**config.mk**
```make
export PLATFORM = ihp-sg13g2
export DESIGN_NAME = iterative_karatsuba_param
export DESIGN_NICKNAME = d
export VERILOG_FILES = /design/src/rtl/karatsuba_pkg.sv /design/src/rtl/karatsuba_half_mult.sv /design/src/rtl/iterative_karatsuba_param.sv
export SDC_FILE = /design/constraint.sdc
export NUM_CORES = 2
export LEC_CHECK = 0
export ABC_AREA = 0
export BUFFER_PORTS_ARGS = -buffer_cell sg13g2_buf_2
export CAP_MARGIN = 25
export CORE_UTILIZATION = 40
export DETAILED_ROUTE_END_ITERATION = 6
export SLEW_MARGIN = 20
export SYNTH_ARGS = -nofsm -noshare
export SYNTH_HDL_FRONTEND = slang
export SYNTH_SLANG_ARGS = --single-unit
```
**constraint.sdc**
```tcl
create_clock -name clk -period 9.4 [get_ports clk]
set_clock_uncertainty 0.05 [all_clocks]
set_input_delay 0.94 -clock clk [delete_from_list [all_inputs] [get_ports clk]]
set_output_delay 0.94 -clock clk [all_outputs]
set_load 0.05 [all_outputs]
```
**src/rtl/karatsuba_pkg.sv**
```systemverilog
// Shared definitions for the iterative Karatsuba multiplier: FSM encoding and
// the two's-complement magnitude helper used when capturing operands.
package karatsuba_pkg;

    // Widest operand the magnitude helper supports; callers truncate the result.
    localparam int MAX_W = 128;

    typedef enum logic [2:0] {
        IDLE = 3'd0,
        HH   = 3'd1,
        LL   = 3'd2,
        MID  = 3'd3,
        FIN  = 3'd4
    } state_t;

    function automatic logic [MAX_W-1:0] twos_mag(input logic [MAX_W-1:0] v,
                                                  input logic           negate);
        return negate ? (~v + MAX_W'(1)) : v;
    endfunction

endpackage

```
**src/rtl/karatsuba_half_mult.sv**
```systemverilog
// Combinational H x H -> 2H unsigned multiplier; the only multiplier in the
// iterative Karatsuba datapath.
module karatsuba_half_mult #(
    parameter int H = 16
) (
    input  logic [H-1:0]   a,
    input  logic [H-1:0]   b,
    output logic [2*H-1:0] p
);

    assign p = (2*H)'(a) * (2*H)'(b);

endmodule

```
**src/rtl/iterative_karatsuba_param.sv**
```systemverilog
// W x W -> 2W signed/unsigned multiplier built from one H x H multiplier,
// time-shared over the HH, LL and MID steps of a Karatsuba decomposition.
module iterative_karatsuba_param
    import karatsuba_pkg::*;
#(
    parameter int W = 32
) (
    input  logic           clk,
    input  logic           rst,
    input  logic           start,
    input  logic           is_signed,
    input  logic [W-1:0]   a,
    input  logic [W-1:0]   b,
    output logic           busy,
    output logic           done,
    output logic [2*W-1:0] product
);

    localparam int H = W / 2;

    state_t         state;
    logic [W-1:0]   x, y;
    logic           neg;
    logic [W:0]     t;
    logic [2*W-1:0] p;

    logic [H-1:0]   xh, xl, yh, yl;
    logic [H:0]     xs, ys;
    logic [H-1:0]   ma, mb;
    logic [W-1:0]   m;
    logic [W+1:0]   mid, diff;
    logic [2*W-1:0] mid_term;

    assign xh = x[W-1:H];
    assign xl = x[H-1:0];
    assign yh = y[W-1:H];
    assign yl = y[H-1:0];
    assign xs = {1'b0, xh} + {1'b0, xl};
    assign ys = {1'b0, yh} + {1'b0, yl};

    // NOTE: every output of a combinational block gets a default first, so no
    // path through the case statement can leave a value held (latch).
    always_comb begin
        ma = '0;
        mb = '0;
        case (state)
            HH:      begin ma = xh;          mb = yh;          end
            LL:      begin ma = xl;          mb = yl;          end
            MID:     begin ma = xs[H-1:0];   mb = ys[H-1:0];   end
            default: begin ma = '0;          mb = '0;          end
        endcase
    end

    karatsuba_half_mult #(.H(H)) u_mult (
        .a (ma),
        .b (mb),
        .p (m)
    );

    // Rebuild the full (Xh+Xl)*(Yh+Yl) from the H-bit product and the two carries.
    assign mid = ((W+2)'(xs[H] & ys[H]) << W)
               + (ys[H] ? ((W+2)'(xs[H-1:0]) << H) : '0)
               + (xs[H] ? ((W+2)'(ys[H-1:0]) << H) : '0)
               + (W+2)'(m);
    assign diff     = mid - (W+2)'(t);
    assign mid_term = (2*W)'(diff) << H;

    // NOTE: sequential state uses non-blocking assignments so every register
    // samples pre-edge values regardless of statement order.
    always_ff @(posedge clk) begin
        if (rst) begin
            state   <= IDLE;
            x       <= '0;
            y       <= '0;
            neg     <= 1'b0;
            t       <= '0;
            p       <= '0;
            product <= '0;
            busy    <= 1'b0;
            done    <= 1'b0;
        end else begin
            done <= 1'b0;
            case (state)
                IDLE: begin
                    if (start) begin
                        x     <= W'(twos_mag(MAX_W'(a), is_signed & a[W-1]));
                        y     <= W'(twos_mag(MAX_W'(b), is_signed & b[W-1]));
                        neg   <= is_signed & (a[W-1] ^ b[W-1]);
                        busy  <= 1'b1;
                        state <= HH;
                    end
                end
                HH: begin
                    t     <= {1'b0, m};
                    p     <= {m, {W{1'b0}}};
                    state <= LL;
                end
                LL: begin
                    t     <= t + (W+1)'(m);
                    p     <= p + (2*W)'(m);
                    state <= MID;
                end
                MID: begin
                    p     <= p + mid_term;
                    state <= FIN;
                end
                FIN: begin
                    product <= neg ? (~p + (2*W)'(1)) : p;
                    done    <= 1'b1;
                    busy    <= 1'b0;
                    state   <= IDLE;
                end
                default: begin
                    busy  <= 1'b0;
                    state <= IDLE;
                end
            endcase
        end
    end

endmodule

```
[After elaboration in Yosys (flattened, before gate mapping)]
Cells that the tools add are included.
Word-level totals
  output and inout port bits: 66
  register bits: 231
  word-level logic and storage cells: 56
  input port bits: 68
Operators by class
  multiply operators: 1
  $add $sub $neg: 12
  multiplexer cells: 14
  reduce and logical (&&, ||, !) cells: 6
  bitwise gates (word level): 9
  equality and inequality tests: 5
Operator list (number)
  $pmux W64 S3: 1
  $mux W32: 4
  $pmux W16 S3: 2
  $add A34 B32 Y34: 2
  $pmux W33 S2: 1
  $add A32 B1 Y32 const B: 2
  $add A64 B1 Y64 const B: 1
  $add A64 B32 Y64: 1
  $add A64 B50 Y64: 1
  $mux W64: 1
  $not A32 Y32: 2
  $not A64 Y64: 1
  $add A16 B16 Y17: 2
  $add A33 B32 Y34: 1
  $sub A34 B33 Y34: 1
  $add A33 B32 Y33: 1
  $mul A16 B16 Y32: 1
  $pmux W3 S4: 1
  $eq A3 B2 Y1 const B: 2
  $and A1 B1 Y1: 4
  $reduce_and A2 Y1: 2
  $eq A3 B1 Y1 const B: 1
  $eq A3 B3 Y1 const B: 1
  $logic_not A3 Y1: 1
  9 further kinds: 10

[Longest topological paths before layout]
  depth in word-level cells: 8
  gate-level depth with buffers: 74
  gate-level depth less buffers: 46

[Hierarchy]
Synthesis repeated with hierarchy kept, for this count alone.
Second synthesis, totals
  cell total of the unflattened synthesis: 6413
  area, all modules: 71630.8 um^2
Modules (own cells, without submodules)
  iterative_karatsuba_param: area an instance 51094.8 um^2, instances 1, cells each 4367, sequential area each 11316.4 um^2
  karatsuba_half_mult: area an instance 20536.0 um^2, instances 1, cells each 2046, sequential area each 0.0 um^2

[Least setup slack after synthesis]
No wires, ideal clock.
  path type: reg-to-reg
  start: register y[0]
  end: register p[61]
  buffers on the path: 25
  cell stages (with the launch flop): 72
  data arrival time: 7.302 ns
  setup slack: 1.909 ns
  setup time: 0.138 ns
  data required time: 9.212 ns
  clock period less this slack: 7.491 ns
  cell sequence: dfrbpq_1 buf_8 a22oi_1 buf_8 or3_1 buf_2 or2_1 buf_8 and3_2 buf_2 o21ai_1 nand3b_1 buf_2 a221oi_1 buf_1 a21o_1 buf_2 and2_1 (+36 left out) or3_1 a21oi_1 a21oi_2 nor4_1 a21oi_2 or2_1 a221oi_1 o21ai_1 a21oi_2 o21ai_1 a22oi_1 buf_4 a21oi_2 nor2_2 buf_8 nand3_1 a21o_1 a221oi_1
On the way
  word-level cells in the longest chain between the ends: 8
  elaborated cells between the ends (all ways): 13
  those cells by class: add/sub: 7; mul: 1; mux: 4; bitwise: 1
RTL lines
  start: declaration: RTL line iterative_karatsuba_param.sv:22  | logic [W-1:0] x, y;
  start signal: assignment: RTL line iterative_karatsuba_param.sv:87  | y <= W'(twos_mag(MAX_W'(b), is_signed & b[W-1]));
  $add A16 B16 Y17: RTL line iterative_karatsuba_param.sv:39  | assign ys = {1'b0, yh} + {1'b0, yl};
  $mux W32 / $and A1 B1 Y1 (equally long branches): RTL line iterative_karatsuba_param.sv:62, iterative_karatsuba_param.sv:61
  $add A33 B32 Y34: RTL line iterative_karatsuba_param.sv:62  | + (ys[H] ? ((W+2)'(xs[H-1:0]) << H) : '0)
  $add A34 B32 Y34: RTL line iterative_karatsuba_param.sv:63  | + (xs[H] ? ((W+2)'(ys[H-1:0]) << H) : '0)
  $add A34 B32 Y34: RTL line iterative_karatsuba_param.sv:64  | + (W+2)'(m);
  $sub A34 B33 Y34: RTL line iterative_karatsuba_param.sv:65  | assign diff = mid - (W+2)'(t);
  $add A64 B50 Y64: RTL line iterative_karatsuba_param.sv:104  | p <= p + mid_term;
  $pmux W64 S3 *: RTL line iterative_karatsuba_param.sv:83  | case (state)
  end signal: assignment: RTL line iterative_karatsuba_param.sv:95  | p <= {m, {W{1'b0}}};
  end signal: assignment: RTL line iterative_karatsuba_param.sv:100  | p <= p + (2*W)'(m);
  end signal: assignment: RTL line iterative_karatsuba_param.sv:104
  end: declaration: RTL line iterative_karatsuba_param.sv:25  | logic [2*W-1:0] p;
Every way passes the cells marked *; elsewhere a longest branch is shown, timed or not.
A chain may end at the register's enable or synchronous reset.

[Final worst setup path]
  start: register state[1]
  end: register p[56]
On the way
  word-level cells in the longest chain between the ends: 7
  elaborated cells between the ends (all ways): 12
  those cells by class: add/sub: 4; mul: 1; eq/ne: 3; mux: 3; reduce/logical: 1
RTL lines
  start: declaration: RTL line iterative_karatsuba_param.sv:21  | state_t state;
  start signal: assignment: RTL line iterative_karatsuba_param.sv:72  | state <= IDLE;
  start signal: assignment: RTL line iterative_karatsuba_param.sv:90  | state <= HH;
  start signal: assignment: RTL line iterative_karatsuba_param.sv:96  | state <= LL;
  $eq A3 B2 Y1 / $eq A3 B1 Y1 (equally long branches): RTL line iterative_karatsuba_param.sv:46, iterative_karatsuba_param.sv:83
  $pmux W16 S3: RTL line iterative_karatsuba_param.sv:46  | case (state)
  $mul A16 B16 Y32: RTL line karatsuba_half_mult.sv:11  | assign p = (2*H)'(a) * (2*H)'(b);
  $add A34 B32 Y34: RTL line iterative_karatsuba_param.sv:64
  $sub A34 B33 Y34: RTL line iterative_karatsuba_param.sv:65
  $add A64 B50 Y64: RTL line iterative_karatsuba_param.sv:104
  $pmux W64 S3: RTL line iterative_karatsuba_param.sv:83
Several ways; a longest one is shown, not always the timed one.

==> flow_metrics.tcl <==
set metrics [dict create \
    reg2reg_slack_ps 470 \
    synth_compound_area_frac 0.235 \
    stdcell_count 7116 \
    dieArea_mm2 0.228 \
    seq_area_frac_synth 0.144 \
    finalMaxSlewViolations 0 \
    syn_inst 7041 \
    mostFrequentLayoutCells "nor2_1 (831), nand2_1 (649), o21ai_1 (624)" \
    ctsHoldBuffers 0 \
    hpwl_um 180000 \
    diodes 0 \
    hp-start "product[46]" \
    p_per_area_mw_per_mm2 55.7 \
    remaining_drc_errors 0 \
    path_max_fanout 8 \
    die_w_um 478 \
    gr-total-overflow 0 \
    slowest_stage "a221oi_1" \
    worst_ep_arrival_time_ps 9040 \
    drive_above_1_share 0.0496 \
    p_leak_nw 7380 \
    tapCellCount 0 \
    layout_commonest_cell "nor2_1" \
    slowest_delay_ps 320 \
    timing_hold_violations_final 0 \
    syn2layout_area_growth_pct 1.28 \
    timing.rr.start "state[1]" \
    grt_pass1_wl_um 316000 \
    yosys_warnings 1 \
    timing.setup.tns_ps 0 \
    avgSynthCellArea_um2 11.1 \
    muxShareOfSynthArea 0.0148 \
    cts_htree_levels 3 \
    cp-startpoint "state[1]" \
    critical_path_class "flop to flop" \
    finalCritPeriodShare 0.950 \
    ys_ff_latch 231 \
    rows 116 \
    wirelength_um 214000 \
    clock_path_buffers 3 \
    cp-end-kind "flop" \
    ios 134 \
    die_h_um 478 \
    max_slew_margin 0.739 \
    dp.cells 6896 \
    ys_types 40 \
    grt_pass1_vias 44900 \
    place_area_mm2 0.0759 \
    tightest_slew_ps 655 \
    cts_tree "done" \
    place_ws_ps -37.3 \
    vias_per_cell 6.85 \
    drv_cap 0 \
    io_buffer_count 133 \
    rr_endpoint "p[56]" \
    rsz0062_at_grt "yes" \
    cp.required_ps 9510 \
    routabilityCongestion 0.596 \
    fin_nets 7181 \
    max_clock_freq_mhz 112 \
    gr-usage-all-layers 0.116 \
    fillers 12900 \
    status "complete, no violations" \
    drt_iter0_drc 4212 \
    antenna_found_initial 0 \
    vias 48800 \
    hold_path_class "flop to flop" \
    synth_xor_area_frac 0.150 \
    root_buffer "buf_16" \
    crit_path_frequent_cell "o21ai_1" \
    ys.flop_type "dfrbpq_1" \
    start_util 0.404 \
    crit_path_start_kind "flop" \
    fp.coreArea_mm2 0.194 \
    cts_sinks 231 \
    clk_latency_ps 280 \
    cts_inserted_buffers 39 \
    clk_pin_slew_ps 30 \
    synthesis.area_mm2 0.0785 \
    ir_drop_uv 6810 \
    setup_ws_ps 473 \
    setup_viol 0 \
    antenna_left 0 \
    synth_comb_area_leader "simple AND/OR/NAND/NOR gates" \
    r2r_cells 54 \
    fin_crit_ps 8930 \
    stdcell_area_mm2 0.0795 \
    grt_max_degree 9 \
    finalPower_w 0.00443 \
    drv_fanout 0 \
    endpoint "p[56]" \
    synthSimpleGateAreaFrac 0.327 \
    drtPass1Iterations 5 \
    routedWlPerCell_um 30.1 \
]
critical path: cells and delay by family (launching register included):
family	cells	cell delay, ps
buf+inv	8	1240
mux	1	220
simple gates	19	2910
compound gates	23	3670
xor+xnor	3	500
flops	1	210
cell type report:
| cell class | instances | area (um2) | area share |
|---|---|---|---|
| Sequential cell | 231 | 11300 | 0.142 |
| Multi-Input combinational cell | 5620 | 57200 | 0.720 |
| Tie cell | 231 | 1680 | 0.0211 |
| Clock inverter | 2 | 12.7 | 0.000160 |
| Inverter | 212 | 1160 | 0.0146 |
| Clock buffer | 42 | 1910 | 0.0240 |
| Timing Repair Buffer | 778 | 6190 | 0.0779 |
how the worst min path moves through the flow:
stage	end	slack [ps]	depth (start not counted)
after floorplan	t[9]	230	2
after global placement	product[16]	240	2
after detailed placement	product[32]	250	2
after CTS	product[32]	250	2
after global routing	t[9]	260	2
final	product[46]	250	2
power by group:
| part | internal, W | switching [W] | total, W |
|---|---|---|---|
| logic | 0.000746 | 0.00125 | 0.00200 |
| clock network | 0.000651 | 0.000334 | 0.000992 |
| registers | 0.00139 | 0.0000498 | 0.00144 |
sequential cells by signal (all words and copies together), names as in the netlist:
signal,flops
busy,1
done,1
neg,1
p,64
product,64
state,3
t,33
x,32
y,32
metrics by stage:
step / util / hold slack, ps
floorplan: - / 226
global placement: 0.391 / 243
detailed placement: 0.391 / 245
CTS: 0.401 / 252
global route: 0.410 / 264
finish: 0.410 / 249
routing by layer:
metal   wire length [um]  global-route usage
Metal5              1260            0.000504
Metal4             19200             0.00843
Metal3             99000               0.197
Metal2             94700               0.263
Yosys cell counts (2+ instances only):
| cell | count | share of area |
|---|---|---|
| nor2_1 | 837 | 0.077 |
| nand2_1 | 653 | 0.060 |
| o21ai_1 | 624 | 0.072 |
| buf_1 | 590 | 0.055 |
| xnor2_1 | 582 | 0.11 |
| a21oi_1 | 580 | 0.067 |
| buf_2 | 249 | 0.029 |
| nor3_1 | 235 | 0.027 |
| nand3_1 | 234 | 0.027 |
| dfrbpq_1 | 231 | 0.14 |
| xor2_1 | 231 | 0.043 |
| inv_1 | 209 | 0.014 |
| a21o_1 | 198 | 0.032 |
| a221oi_1 | 195 | 0.036 |
| and2_1 | 181 | 0.021 |
| a22oi_1 | 163 | 0.023 |
| nand2b_1 | 151 | 0.017 |
| or2_1 | 111 | 0.013 |
| nor2b_1 | 104 | 0.012 |
| buf_4 | 101 | 0.019 |
| nand4_1 | 92 | 0.013 |
| or3_1 | 81 | 0.013 |
| mux2_1 | 62 | 0.014 |
| nor4_1 | 60 | 0.0083 |
| and3_1 | 57 | 0.0092 |
| nand3b_1 | 51 | 0.0083 |
| buf_8 | 37 | 0.011 |
| and4_1 | 33 | 0.0061 |
| a21oi_2 | 28 | 0.0052 |
| or4_1 | 27 | 0.0050 |
| nor4_2 | 14 | 0.0039 |
| nor2_2 | 12 | 0.0017 |
| and3_2 | 8 | 0.0013 |
| nand2_2 | 6 | 0.00083 |
| nor3_2 | 6 | 0.0012 |
| inv_2 | 3 | 0.00028 |
| nor2b_2 | 2 | 0.00032 |
logic make-up after synthesis:
| kind of cell | count (synthesis) |
|---|---|
| compound gates | 1789 |
| xor+xnor | 813 |
| buf+inv | 1189 |
| flops | 231 |
| mux | 63 |
| other cells | 1 |
| simple gates | 2955 |
timing repair:
item / CTS / global route
endpoints found under the setup margin: 5 / 31
setup buffers: 3 / 173
pin swaps: 1 / 104
gates resized for setup: 0 / 39
Note: power is estimated with default switching activity, not from simulation.
